### src/rtl/ps2_pkg.sv
// Shared types and constants for the PS/2 keyboard receiver.
package ps2_pkg;

    typedef enum logic [1:0] {
        IDLE   = 2'd0,
        DATA   = 2'd1,
        PARITY = 2'd2,
        STOP   = 2'd3
    } ps2_state_t;

    localparam logic [7:0] PS2_EXT    = 8'hE0;
    localparam logic [7:0] PS2_BRK    = 8'hF0;
    localparam logic [7:0] PS2_LSHIFT = 8'h12;
    localparam logic [7:0] PS2_RSHIFT = 8'h59;

    typedef struct packed {
        logic       ext;
        logic       brk;
        logic [7:0] code;
    } ps2_entry_t;

    localparam int unsigned ENTRY_W = $bits(ps2_entry_t);

endpackage

### src/rtl/ps2_key_fifo.sv
// Show-ahead synchronous FIFO for key events; head reads as zero while empty.
module ps2_key_fifo
    import ps2_pkg::*;
#(
    parameter int unsigned DEPTH = 8,
    parameter int unsigned WIDTH = ENTRY_W,
    parameter int unsigned CNT_W = $clog2(DEPTH + 1)
) (
    input  logic             FPGAClk,
    input  logic             rst,
    input  logic             wr_en,
    input  logic [WIDTH-1:0] wr_data,
    input  logic             rd_en,
    output logic [WIDTH-1:0] rd_data,
    output logic [CNT_W-1:0] count,
    output logic             full,
    output logic             empty
);

    localparam int unsigned AW = $clog2(DEPTH);

    logic [WIDTH-1:0] mem [DEPTH];
    logic [AW-1:0]    wr_ptr;
    logic [AW-1:0]    rd_ptr;
    logic [CNT_W-1:0] count_d;
    logic             do_push;
    logic             do_pop;

    // A pop frees the slot, so a push while full is accepted in the same cycle.
    assign do_pop  = rd_en && !empty;
    assign do_push = wr_en && (!full || do_pop);
    assign rd_data = empty ? '0 : mem[rd_ptr];

    always_comb begin
        count_d = count;
        if (do_push && !do_pop) begin
            count_d = count + CNT_W'(1);
        end else if (!do_push && do_pop) begin
            count_d = count - CNT_W'(1);
        end
    end

    always_ff @(posedge FPGAClk) begin
        if (rst) begin
            wr_ptr <= '0;
            rd_ptr <= '0;
            count  <= '0;
            full   <= 1'b0;
            empty  <= 1'b1;
        end else begin
            if (do_push) wr_ptr <= wr_ptr + AW'(1);
            if (do_pop)  rd_ptr <= rd_ptr + AW'(1);
            count <= count_d;
            full  <= (count_d == CNT_W'(DEPTH));
            empty <= (count_d == '0);
        end
    end

    always_ff @(posedge FPGAClk) begin
        if (do_push) mem[wr_ptr] <= wr_data;
    end

endmodule

### src/rtl/ps2_key_rx.sv
// PS/2 keyboard receiver: oversampled clock filter, frame FSM, prefix/shift decode, event FIFO.
// Define PS2_PARITY_CHECK_EN to drop bad-parity bytes with an err_parity pulse.
module ps2_key_rx
    import ps2_pkg::*;
#(
    parameter int unsigned FILTER_LEN     = 8,
    parameter int unsigned TIMEOUT_CYCLES = 10000,
    parameter int unsigned FIFO_DEPTH     = 8
) (
    input  logic                            FPGAClk,
    input  logic                            rst,
    input  logic                            PS2Clk,
    input  logic                            datain,
    output logic                            key_valid,
    input  logic                            key_ready,
    output logic [7:0]                      key_code,
    output logic                            key_break,
    output logic                            key_ext,
    output logic [$clog2(FIFO_DEPTH+1)-1:0] fifo_count,
    output logic                            shift,
    output logic                            err_parity,
    output logic                            err_frame,
    output logic                            err_overflow
);

    localparam int unsigned CNT_W = $clog2(FIFO_DEPTH + 1);
    localparam int unsigned TO_W  = $clog2(TIMEOUT_CYCLES + 1);

    logic [1:0]            clk_sync;
    logic [1:0]            dat_sync;
    logic [FILTER_LEN-1:0] filt;
    logic [FILTER_LEN-1:0] filt_next;
    logic                  filt_clk;
    logic                  fall;
    logic                  data_s;

    assign filt_next = {filt[FILTER_LEN-2:0], clk_sync[1]};
    assign data_s    = dat_sync[1];

    // Filtered clock only moves when the whole window agrees; falling moves strobe fall.
    always_ff @(posedge FPGAClk) begin
        if (rst) begin
            clk_sync <= '1;
            dat_sync <= '1;
            filt     <= '1;
            filt_clk <= 1'b1;
            fall     <= 1'b0;
        end else begin
            clk_sync <= {clk_sync[0], PS2Clk};
            dat_sync <= {dat_sync[0], datain};
            filt     <= filt_next;
            fall     <= 1'b0;
            if (filt_clk && (filt_next == '0)) begin
                filt_clk <= 1'b0;
                fall     <= 1'b1;
            end else if (!filt_clk && (&filt_next)) begin
                filt_clk <= 1'b1;
            end
        end
    end

    ps2_state_t      state;
    ps2_state_t      state_nxt;
    logic [2:0]      bit_idx;
    logic [7:0]      shreg;
    logic [TO_W-1:0] to_cnt;
    logic            timeout_c;
    logic            frame_err_c;
    logic            parity_err_c;
    logic            byte_good_c;
`ifdef PS2_PARITY_CHECK_EN
    logic            par_bit;
    logic            par_ok;
    assign par_ok = ^{shreg, par_bit};
`endif

    assign timeout_c = (state != IDLE) && !fall && (to_cnt == TO_W'(TIMEOUT_CYCLES - 1));

    always_ff @(posedge FPGAClk) begin
        if (rst) state <= IDLE;
        else     state <= state_nxt;
    end

    always_comb begin
        state_nxt = state;
        if (timeout_c) begin
            state_nxt = IDLE;
        end else if (fall) begin
            case (state)
                IDLE:    if (!data_s) state_nxt = DATA;
                DATA:    if (bit_idx == 3'd7) state_nxt = PARITY;
                PARITY:  state_nxt = STOP;
                STOP:    state_nxt = IDLE;
                default: state_nxt = IDLE;
            endcase
        end
    end

    always_comb begin
        frame_err_c  = 1'b0;
        parity_err_c = 1'b0;
        byte_good_c  = 1'b0;
        if (timeout_c) begin
            frame_err_c = 1'b1;
        end else if (fall) begin
            case (state)
                IDLE: if (data_s) frame_err_c = 1'b1;
                STOP: begin
                    if (!data_s) frame_err_c = 1'b1;
`ifdef PS2_PARITY_CHECK_EN
                    else if (!par_ok) parity_err_c = 1'b1;
`endif
                    else byte_good_c = 1'b1;
                end
                default: ;
            endcase
        end
    end

    // Bit capture and inter-edge timeout counter.
    always_ff @(posedge FPGAClk) begin
        if (rst) begin
            bit_idx <= '0;
            shreg   <= '0;
            to_cnt  <= '0;
`ifdef PS2_PARITY_CHECK_EN
            par_bit <= 1'b0;
`endif
        end else begin
            to_cnt <= (fall || state == IDLE) ? '0 : to_cnt + TO_W'(1);
            if (fall) begin
                case (state)
                    IDLE: bit_idx <= '0;
                    DATA: begin
                        shreg   <= {data_s, shreg[7:1]};
                        bit_idx <= bit_idx + 3'd1;
                    end
`ifdef PS2_PARITY_CHECK_EN
                    PARITY: par_bit <= data_s;
`endif
                    default: ;
                endcase
            end
        end
    end

    logic       ext_pend;
    logic       brk_pend;
    logic       push_q;
    ps2_entry_t push_entry;

    always_ff @(posedge FPGAClk) begin
        if (rst) begin
            ext_pend   <= 1'b0;
            brk_pend   <= 1'b0;
            push_q     <= 1'b0;
            push_entry <= '0;
            err_frame  <= 1'b0;
            err_parity <= 1'b0;
        end else begin
            err_frame  <= frame_err_c;
            err_parity <= parity_err_c;
            push_q     <= 1'b0;
            if (byte_good_c) begin
                if (shreg == PS2_EXT) begin
                    ext_pend <= 1'b1;
                end else if (shreg == PS2_BRK) begin
                    brk_pend <= 1'b1;
                end else begin
                    push_q          <= 1'b1;
                    push_entry.ext  <= ext_pend;
                    push_entry.brk  <= brk_pend;
                    push_entry.code <= shreg;
                    ext_pend        <= 1'b0;
                    brk_pend        <= 1'b0;
                end
            end
        end
    end

    ps2_entry_t head;
    logic       fifo_full;
    logic       fifo_empty;
    logic       pop;

    assign key_valid = !fifo_empty;
    assign pop       = key_valid && key_ready;
    assign key_code  = head.code;
    assign key_break = head.brk;
    assign key_ext   = head.ext;

    ps2_key_fifo #(
        .DEPTH (FIFO_DEPTH),
        .WIDTH (ENTRY_W),
        .CNT_W (CNT_W)
    ) u_fifo (
        .FPGAClk (FPGAClk),
        .rst     (rst),
        .wr_en   (push_q),
        .wr_data (push_entry),
        .rd_en   (key_ready),
        .rd_data (head),
        .count   (fifo_count),
        .full    (fifo_full),
        .empty   (fifo_empty)
    );

    // Shift state follows the write attempt, whether or not the FIFO had room.
    logic lsh;
    logic rsh;
    logic lsh_d;
    logic rsh_d;

    always_comb begin
        lsh_d = lsh;
        rsh_d = rsh;
        if (push_q && !push_entry.ext) begin
            if (push_entry.code == PS2_LSHIFT) lsh_d = !push_entry.brk;
            if (push_entry.code == PS2_RSHIFT) rsh_d = !push_entry.brk;
        end
    end

    always_ff @(posedge FPGAClk) begin
        if (rst) begin
            lsh          <= 1'b0;
            rsh          <= 1'b0;
            shift        <= 1'b0;
            err_overflow <= 1'b0;
        end else begin
            lsh          <= lsh_d;
            rsh          <= rsh_d;
            shift        <= lsh_d | rsh_d;
            err_overflow <= push_q && fifo_full && !pop;
        end
    end

endmodule

### config.mk
export PLATFORM = ihp-sg13g2
export DESIGN_NAME = ps2_key_rx
export DESIGN_NICKNAME = d
export VERILOG_FILES = /design/src/rtl/ps2_pkg.sv /design/src/rtl/ps2_key_fifo.sv /design/src/rtl/ps2_key_rx.sv
export SDC_FILE = /design/constraint.sdc
export NUM_CORES = 1
export LEC_CHECK = 0
export ABC_AREA = 0
export BUFFER_PORTS_ARGS = -buffer_cell sg13g2_buf_2
export CAP_MARGIN = 0
export CORE_ASPECT_RATIO = 1.5
export CORE_MARGIN = 25
export CORE_UTILIZATION = 45
export CTS_CLUSTER_DIAMETER = 80
export DETAILED_ROUTE_END_ITERATION = 16
export PLACE_DENSITY = 0.74
export SLEW_MARGIN = 20
export SYNTH_ARGS = -nofsm -noshare
export SYNTH_HDL_FRONTEND = slang
export SYNTH_SLANG_ARGS = --single-unit
### constraint.sdc
create_clock -name FPGAClk -period 1.22 [get_ports FPGAClk]
set_input_delay 0.366 -clock FPGAClk [delete_from_list [all_inputs] [get_ports FPGAClk]]
set_output_delay 0.366 -clock FPGAClk [all_outputs]
set_load 0.005 [all_outputs]
==> metrics.csv, run 1 <==
metric,value,unit
minimum clock period,1.543,ns
Core ar.,28120,sq um
total number of vias,4776,
# diodes,0,
Metal2 WL,12.24,mm
most frequent cells in the layout,"153 x tiehi, 150 x dfrbpq_1, 84 x mux2_1",
"Distinct cells, synth",38,
vias in the first global route,5024,
Buffers on Ports,22,
initial antenna violation count,0,
sequential share of the synthesized area,0.5784,
CTS sink count,153,
Pre-antenna DRT Iters,4,
Rows,54,
CTS Hold Bufs,0,
Post-Syn Area,12960,sq um
Crit Path Class,flip-flop to output port,
post-synth top area share,0.5784,
CTS Root Cell,buf_8,
hpwl dp,15.16,mm
syn_area_per_cell,21.85,sq um
max-fanout violation count,1,
largest net degree at the start of global routing,17,
Antenna Violating Nets Remaining,0,
Slew headroom,0.8977,
Fin Clk Skew,0.007077,ns
CTS tree,built,
WL Metal4,511,um
gate count after technology mapping,593,
status,finished with violations,
max-cap violations,0,
Num CTS Buffers,49,
drt total wl,20.58,mm
Crit. End Element,output port,
smallest setup slack after layout,-0.3229,ns
"flops & latches, synth",153,
CP Data Required Time,0.85,ns
starting density of the core,0.4608,
largest area contributor in the netlist,dfrbpq_1,
Worst Path Arrival,1.18,ns
gr usage total,0.05828,
worst skew pair latency,0.36,ns
Tightest Pin Transition,0.2564,ns
Fillers,1372,
die area,48620,sq um
Max Slew Vio Count,0,
Area Overhead vs Synth,26.13,%
Placer Congestion,0.4909,
NumNets Final,847,
Die H,257.8,um
unrepaired setup endpoints after global routing,yes,
worst hold slack,0.1628,ns
die width,188.6,um
Max Freq,648.1,MHz
"CTS clk-pin slew, worst paths",0.03,ns
WL/cell,24.30,um
Peak VDD IR,11560,uV
violated checks,"fanout limit, setup timing",
CTS H-tree depth,5,
fin util,0.5812,
layout cell share with drive strength beyond 1,0.1594,
HP Class,primary input to flip-flop,
setup violators final,10,
element type at the critical path start,flip-flop,
synth top area cells,"dfrbpq_1 58%, mux2_1 12%, mux4_1 5.9%",
first-pass GRT wire length,33.00,mm
Tap Cells,0,
total global routing overflow,0,
Vias/cell,5.639,
wire length on Metal3,7.829,mm
Remaining DRCs,0,
CP max FO,6,
"commonest non-fill, non-tap cell in the layout",tiehi,
clock buffer depth,3,
Main synth FF type,dfrbpq_1,
Lkg Pwr,856.5,nW
P per Cell Area,801.9,nW/um^2
Power Total,13.11,mW
synth warn,1,
Final period util,1.265,
drt initial violations,229,
I/O pins,24,
endpoints failing hold,0,
cell families after synthesis:
family | count (synthesis) | share of synthesized area
AND/OR/NAND/NOR | 186 | 0.1320
buffers and inverters | 77 | 0.05209
AO/OA/AOI/OAI | 53 | 0.03976
multiplexers | 104 | 0.1764
other | 2 | 0.001120
XOR/XNOR | 18 | 0.02016
flip-flops | 153 | 0.5784
timing repair:
action / 4_1_cts / 5_1_grt
resized for setup: 26 / 13
setup endpoints to repair: 11 / 42
setup buffers: 2 / 1
pin swaps: 7 / 4
report_power, final:
part           switching, mW  internal [mW]
Sequential            0.0609           6.85
Clock                   1.68           3.90
Combinational          0.278          0.335
worst paths after layout:
check / slack [ns] / depth (start not counted) / endpoint / from
min reg2reg: 0.28 / 1 / dat_sync[1] / dat_sync[0]
min: 0.16 / 2 / clk_sync[0] / PS2Clk
max: -0.32 / 5 / key_code[2] / flip-flop
max reg2reg: 0.08 / 7 / u_fifo.mem[2][1] / u_fifo.empty
routing by layer:
layer,up-vias,share of wire,track usage
Metal1,2575,-,-
Metal2,2121,0.59,0.1614
Metal3,80,0.38,0.08105
Metal4,0,0.025,0.0003678
Metal5,-,0,0
cell usage after synthesis (14+ instances only):
cell        n
nand4_1    22
nor2_1     40
o21ai_1    15
a21oi_1    29
nand3_1    14
nand2_1    39
mux4_1     20
inv_1      26
dfrbpq_1  153
buf_1      28
mux2_1     84
nand2b_1   14
state kept, by name, summed over array words and instances (netlist names), 3 cells and up, named ones only:
signal and flops:
u_fifo.mem 80, u_fifo.wr_ptr 3, bit_idx 3, to_cnt 14, u_fifo.count 4, u_fifo.rd_ptr 3
push_entry 10, shreg 8, filt 7
metrics by stage:
step	std cells	setup WS (ns)	cell area (sq um)	TNS, ns
detailed placement	788	-0.1367	14550	-6.946
floorplan	745	-0.002340	14060	-0.08739
global placement	788	-0.1122	14550	-5.954
finish	847	-0.3229	16340	-3.037
global route	847	-0.3966	16340	-3.996
CTS	846	-0.3435	16240	-3.259
cell type report:
type	instances	area [sq um]	area share
Tie cell	154	1118	0.06838
Clock inverter	7	38.10	0.002331
Multi-Input combinational cell	361	4861	0.2974
Sequential cell	153	7501	0.4589
Timing Repair Buffer	97	1168	0.07149
Inverter	26	154.2	0.009436
Clock buffer	49	1504	0.09203
critical path, cell delays in order (launching register included):
cell,delay (ns)
dfrbpq_2,0.24
buf_8,0.12
mux4_1,0.25
nand2_1,0.06
a21oi_2,0.06
buf_2,0.08
Note: power is estimated with default switching activity, not from simulation.
==> inputs of run 2 (changes only) <==
--- a/config.mk
+++ b/config.mk
@@ -17,4 +17,5 @@
 export SLEW_MARGIN = 20
 export SYNTH_ARGS = -nofsm -noshare
 export SYNTH_HDL_FRONTEND = slang
+export SYNTH_HIERARCHICAL = 1
 export SYNTH_SLANG_ARGS = --single-unit
==> run 2 against run 1 <==
Compared with the run above: the flow still finishes with violations (fanout limit, setup timing); worst hold slack better by 0.0053 ns; sequential cell count unchanged; combinational power down 7.2%; non-clock buffer count down 1; sequential power about the same; critical path depth up 1; via count down 0.86%; synthesized area down 1.8%; utilization down 0.39 points; setup slack worse by 0.036 ns; clock power about the same; largest power group unchanged.
==> metrics.csv, run 2 <==
metric,value,unit,change
status,finished with violations,,unchanged
violated checks,"fanout limit, setup timing",,unchanged
Post-Syn Area,12730,sq um,"was 12,960 sq um"
vias in the first global route,5055,,"was 5,024"
HP Class,primary input to flip-flop,,unchanged
Crit. End Element,output port,,unchanged
worst reg2reg path endpoint,u_fifo/mem[1][9],,was u_fifo.mem[2][1]
syn_area_per_cell,22.21,sq um,was 21.85 sq um
max reg flops,80,,unchanged
# diodes,0,,unchanged
sequential share of the synthesized area,0.5890,,was 0.5784
I/O pins,24,,unchanged
minimum clock period,1.579,ns,was 1.543 ns
Crit Path Class,flip-flop to output port,,unchanged
Post-CTS Setup Inserts,0,,was 2
unrepaired setup endpoints after global routing,yes,,unchanged
CP max FO,5,,was 6
max-cap violations,0,,unchanged
total number of vias,4735,,"was 4,776"
"top cells by count, synth","153 x dfrbpq_1, 84 x mux2_1, 41 x nand2_1",,"was 153 x dfrbpq_1, 84 x mux2_1, 40 x nor2_1"
"CTS clk-pin slew, worst paths",0.03,ns,about the same
element type at the critical path start,flip-flop,,unchanged
"Distinct cells, synth",36,,was 38
synth top area cells,"dfrbpq_1 59%, mux2_1 12%, mux4_1 6.0%",,"was dfrbpq_1 58%, mux2_1 12%, mux4_1 5.9%"
smallest setup slack after layout,-0.3588,ns,was -0.3229 ns
Core ar.,27920,sq um,"was 28,120 sq um"
Placer Congestion,0.4800,,was 0.4909
NumNets Final,843,,was 847
synth warn,4,,was 1
cell with the most instances after synthesis,dfrbpq_1,,unchanged
hpwl dp,15.66,mm,was 15.16 mm
post-synth top area share,0.5890,,was 0.5784
largest area contributor in the netlist,dfrbpq_1,,unchanged
Lkg Pwr,844.9,nW,was 856.5 nW
Area Overhead vs Synth,26.67,%,was 26.13%
initial antenna violation count,0,,unchanged
Final period util,1.294,,was 1.265
die area,47940,sq um,"was 48,620 sq um"
Worst Hold End,clk_sync[0],,unchanged
Remaining DRCs,0,,unchanged
biggest regs,"u_fifo/mem (80), to_cnt (14), push_entry (10)",,"was u_fifo.mem (80), to_cnt (14), push_entry (10)"
layout cell share with drive strength beyond 1,0.1352,,was 0.1594
CTS H-tree depth,5,,unchanged
CTS Root Cell,buf_8,,unchanged
first-pass GRT wire length,33.55,mm,was 33.00 mm
P per Cell Area,810.0,nW/um^2,was 801.9 nW/um^2
Pre-antenna DRT Iters,5,,was 4
CTS tree,built,,unchanged
worst r2r path cells,6,,was 7
sum of negative setup slack,-3.299,ns,was -3.037 ns
drt total wl,20.91,mm,was 20.58 mm
drt initial violations,216,,was 229
Storage cell area,7495,sq um,was 7501 sq um
gate count after technology mapping,573,,was 593
endpoints failing hold,0,,unchanged
Slew headroom,0.9009,,was 0.8977
Num CTS Buffers,49,,unchanged
CP Data Required Time,0.85,ns,about the same
worst hold start,PS2Clk,,unchanged
Max Freq,633.4,MHz,was 648.1 MHz
CTS sink count,153,,unchanged
multi-input combinational cell area,4770,sq um,was 4861 sq um
Tap Cells,0,,unchanged
Main synth FF type,dfrbpq_1,,unchanged
setup violators final,10,,unchanged
Antenna Violating Nets Remaining,0,,unchanged
Worst Path Arrival,1.21,ns,was 1.18 ns
starting density of the core,0.4558,,was 0.4608
Vias/cell,5.617,,was 5.639
Rows,54,,unchanged
Die H,256.0,um,was 257.8 um
worst hold slack,0.1680,ns,was 0.1628 ns
most frequent cells in the layout,"153 x dfrbpq_1, 153 x tiehi, 84 x mux2_1",,"was 153 x tiehi, 150 x dfrbpq_1, 84 x mux2_1"
max-fanout violation count,1,,unchanged
worst reg2reg startpoint,push_q,,was u_fifo.empty
worst skew pair latency,0.37,ns,was 0.36 ns
die width,187.3,um,was 188.6 um
Fin Clk Skew,0.006371,ns,was 0.007077 ns
largest register by flop count,u_fifo/mem,,was u_fifo.mem
r2r setup slk,0.11,ns,was 0.08 ns
Max Slew Vio Count,0,,unchanged
Fillers,1421,,"was 1,372"
"flops & latches, synth",153,,unchanged
CTS Hold Bufs,0,,unchanged
WHS Path Cells,2,,unchanged
gr usage total,0.05964,,was 0.05828
WL/cell,24.80,um,was 24.30 um
Tightest Pin Transition,0.2484,ns,was 0.2564 ns
largest net degree at the start of global routing,17,,unchanged
Buffers on Ports,22,,unchanged
total global routing overflow,0,,unchanged
Peak VDD IR,7328,uV,"was 11,560 uV"
clock buffer depth,3,,unchanged
-- run 2: cell types whose count changed after synthesis, sizes merged, moves of 3 or more --
cell	before	now
nor2	41	38
o21ai	15	19
a21o	4	1
buf	51	33
inv	26	23
nor4	10	4
nand4	22	17
or3	1	4
-- run 2: where the power goes --
| part | switching, mW | internal, mW |
|---|---|---|
| sequential | 0.0420 | 6.84 |
| combinational | 0.299 | 0.270 |
| clock | 1.70 | 3.90 |
-- run 2: logic make-up after synthesis --
group,after synthesis,share of synthesized area
AOI/OAI and AO/OA,54,0.03963
other,3,0.001711
and+or+nand+nor,182,0.1307
DFF,153,0.5890
buffers and inverters,56,0.03536
muxes,104,0.1796
xor gates and xnor gates,21,0.02395
-- run 2: per-stage QoR --
step | cells | utilization | cell area (sq um) | total power, mW | worst slack, ns
after floorplan | 724 | - | 13820 | 7.288 | 0.03940
after global placement | 787 | 0.5198 | 14520 | 7.474 | -0.05481
after detailed placement | 787 | 0.5198 | 14520 | 7.491 | -0.07735
after CTS | 843 | 0.5761 | 16090 | 13.10 | -0.3804
after global routing | 843 | 0.5773 | 16120 | 13.40 | -0.4303
final | 843 | 0.5773 | 16120 | 13.06 | -0.3588
-- run 2: critical path, stage by stage (launching register included) --
cell	delay, ns
dfrbpq_1	0.19
buf_8	0.10
buf_4	0.11
mux4_1	0.24
nand2_1	0.05
a21oi_1	0.06
buf_2	0.10
-- run 2: final cells by class --
cell class,count,area share
clock buffers,49,0.09330
tie cells,154,0.06933
clock inverters,7,0.002364
inverters,23,0.007878
multi-input cells,361,0.2959
repair buffers,96,0.06629
flip-flops and latches,153,0.4649
-- run 2: worst max path at each step --
stage                                   to  slack [ns]  depth (start not counted)
after global routing           key_code[7]       -0.43                          6
after floorplan                u_fifo/full        0.04                          5
after CTS                      key_code[7]       -0.38                          6
final                          key_code[6]       -0.36                          6
after detailed placement  u_fifo/mem[0][2]       -0.08                          7
after global placement    u_fifo/mem[1][0]       -0.05                          7
-- run 2: routing by layer --
metal	global-route usage	wire length [um]	vias up	share of wire
Metal1	-	-	2539	-
Metal2	0.1705	12730	2087	0.61
Metal3	0.07780	7529	109	0.36
Metal4	0.001665	650	0	0.031
Metal5	0	0	-	0
-- run 2: what timing repair did --
action,in CTS,in global routing
resized for setup,3,4
setup endpoints to repair,11,11
hold endpoints to repair,0,0
pin swaps,7,0
==> inputs of run 3 (changes only) <==
--- a/config.mk
+++ b/config.mk
@@ -8,12 +8,14 @@
 export ABC_AREA = 0
 export BUFFER_PORTS_ARGS = -buffer_cell sg13g2_buf_2
 export CAP_MARGIN = 0
+export CELL_PAD_IN_SITES_DETAIL_PLACEMENT = 1
+export CELL_PAD_IN_SITES_GLOBAL_PLACEMENT = 2
 export CORE_ASPECT_RATIO = 1.5
 export CORE_MARGIN = 25
-export CORE_UTILIZATION = 45
+export CORE_UTILIZATION = 41
 export CTS_CLUSTER_DIAMETER = 80
 export DETAILED_ROUTE_END_ITERATION = 16
-export PLACE_DENSITY = 0.74
+export PLACE_DENSITY = 0.86
 export SLEW_MARGIN = 20
 export SYNTH_ARGS = -nofsm -noshare
 export SYNTH_HDL_FRONTEND = slang
==> run 3 against run 2 <==
Compared with the run above: the run still ends with fanout limit, setup timing unresolved; critical path depth unchanged; largest cell class unchanged; highest routed layer unchanged; largest power group unchanged; clock-buffer cell count unchanged; clock skew decreased by 0.0013 ns; combinational power increased by 3%; register-to-register slack got worse by 0.04 ns; sequential power about the same; clock power about the same; critical path type unchanged.
==> metrics.csv, run 3 (synthesis results as in run 2) <==
metric,value,unit,change
status,finished with violations,,unchanged
violated checks,"fanout limit, setup timing",,unchanged
NumNets Final,846,,was 843
CTS Root Cell,buf_8,,unchanged
Placer Congestion,0.4747,,was 0.4800
vias in the first global route,5189,,"was 5,055"
max reg flops,80,,unchanged
Tap Cells,0,,unchanged
drt initial violations,181,,was 216
minimum clock period,1.640,ns,was 1.579 ns
"commonest non-fill, non-tap cell in the layout",tiehi,,
Num CTS Buffers,49,,unchanged
Pre-antenna DRT Iters,4,,was 5
Antenna Violating Nets Remaining,0,,unchanged
Vias/cell,5.616,,was 5.617
"slowest stage delay, CP",0.25,ns,was 0.24 ns
largest register by flop count,u_fifo/mem,,unchanged
unrepaired setup endpoints after global routing,yes,,unchanged
Fin Clk Skew,0.005116,ns,was 0.006371 ns
total number of vias,4751,,"was 4,735"
family with the most delay on the worst path,buffers and inverters,,unchanged
fin util,0.5324,,was 0.5773
hpwl dp,16.72,mm,was 15.66 mm
CTS tree,built,,unchanged
Slew headroom,0.9018,,was 0.9009
layout cell share with drive strength beyond 1,0.1407,,was 0.1352
Die H,265.8,um,was 256.0 um
max-cap violations,0,,unchanged
Crit. End Element,output port,,unchanged
worst skew pair latency,0.37,ns,about the same
total global routing overflow,0,,unchanged
Max Slew Vio Count,0,,unchanged
Worst Path Arrival,1.27,ns,was 1.21 ns
# diodes,0,,unchanged
element type at the critical path start,flip-flop,,unchanged
pre-CTS setup slack,-0.09499,ns,was -0.07735 ns
I/O pins,24,,unchanged
die area,51520,sq um,"was 47,940 sq um"
die width,193.9,um,was 187.3 um
HP Class,primary input to flip-flop,,unchanged
biggest regs,"u_fifo/mem (80), to_cnt (14), push_entry (10)",,unchanged
Area Overhead vs Synth,26.66,%,was 26.67%
Remaining DRCs,0,,unchanged
first-pass GRT wire length,36.06,mm,was 33.55 mm
endpoints failing hold,0,,unchanged
clock buffer depth,3,,unchanged
Peak VDD IR,7385,uV,was 7328 uV
CP max FO,4,,was 5
Lkg Pwr,907.8,nW,was 844.9 nW
most frequent cells in the layout,"153 x tiehi, 152 x dfrbpq_1, 84 x mux2_1",,"was 153 x dfrbpq_1, 153 x tiehi, 84 x mux2_1"
starting density of the core,0.4203,,was 0.4558
WP buf/inv,3,,unchanged
Rows,56,,was 54
CP Data Required Time,0.85,ns,about the same
max-fanout violation count,1,,unchanged
"CTS clk-pin slew, worst paths",0.03,ns,about the same
gr usage total,0.06155,,was 0.05964
Crit Path Class,flip-flop to output port,,unchanged
initial antenna violation count,0,,unchanged
smallest setup slack after layout,-0.4204,ns,was -0.3588 ns
crit path cell chain,"buf_1, buf_8, mux4_1, nand2b_1, a21oi_1, buf_2",,"was buf_8, buf_4, mux4_1, nand2_1, a21oi_1, buf_2"
setup violators final,10,,unchanged
largest net degree at the start of global routing,17,,unchanged
Core ar.,30280,sq um,"was 27,920 sq um"
Fillers,1883,,"was 1,421"
CTS H-tree depth,5,,unchanged
WL/cell,26.93,um,was 24.80 um
Max Freq,609.6,MHz,was 633.4 MHz
"Slowest-stage cell, CP",dfrbpq_2,,was mux4_1
Buffers on Ports,22,,unchanged
Final period util,1.345,,was 1.294
Tightest Pin Transition,0.2462,ns,was 0.2484 ns
drt total wl,22.78,mm,was 20.91 mm
CTS sink count,153,,unchanged
P per Cell Area,812.3,nW/um^2,was 810.0 nW/um^2
==> run 3: cell types whose count changed in the layout (fill, tap and decap cells not counted), sizes merged <==
cell  previous run  this run
buf            145       148
==> run 3: final timing paths <==
check,depth (start not counted),to,slack [ns],startpoint
setup / recovery,6,key_code[1],-0.42,flip-flop
setup reg to reg,6,u_fifo/mem[2][1],0.07,u_fifo/empty
hold / removal,2,dat_sync[0],0.17,datain
hold reg to reg,1,clk_sync[1],0.28,clk_sync[0]
==> run 3: layout make-up <==
class	instances	area (sq um)	share of cell area
timing repair buffer	99	1040	0.06450
inverter	23	125.2	0.007767
multi-input combinational	361	4797	0.2976
tie	154	1118	0.06934
clock buffer	49	1504	0.09331
sequential	153	7497	0.4651
clock inverter	7	38.10	0.002364
==> run 3: what timing repair did <==
| action | CTS | global route |
|---|---|---|
| pin swaps | 1 | 1 |
| setup buffers | 0 | 3 |
| resized for setup | 8 | 9 |
| hold buffers | 0 | 0 |
| endpoints found under the setup margin | 11 | 12 |
==> run 3: worst reg2reg max path, delay by kind of cell, from the launching register on <==
kind / cells / stage delay (ns)
flops: 1 / 0.19
mux: 1 / 0.18
buf+inv: 1 / 0.16
simple gates: 3 / 0.38
compound gates: 1 / 0.12
==> run 3: through the flow <==
step           hold slack, ns  instances  cell area (sq um)  TNS, ns  total power, mW
3_5_place_dp           0.2750        787              14430   -6.144            7.496
5_1_grt                0.1379        846              16120   -4.726            13.47
4_1_cts                0.1427        843              16040   -3.845            13.13
6_report               0.1651        846              16120   -3.716            13.09
3_3_place_gp           0.2705        787              14430   -4.383            7.476
2_1_floorplan          0.2617        724              13820        0            7.288
==> run 3: metal layers <==
metal	up-vias	wire length, um	GRT usage
Metal5	-	0	0
Metal4	0	168	0
Metal2	2175	14460	0.1782
Metal1	2541	-	-
Metal3	35	8153	0.07879
==> run 3: report_power, final <==
part | switching, mW | internal [mW]
clock | 1.72 | 3.90
combinational | 0.301 | 0.285
sequential | 0.0466 | 6.85
total | 2.06 | 11.0
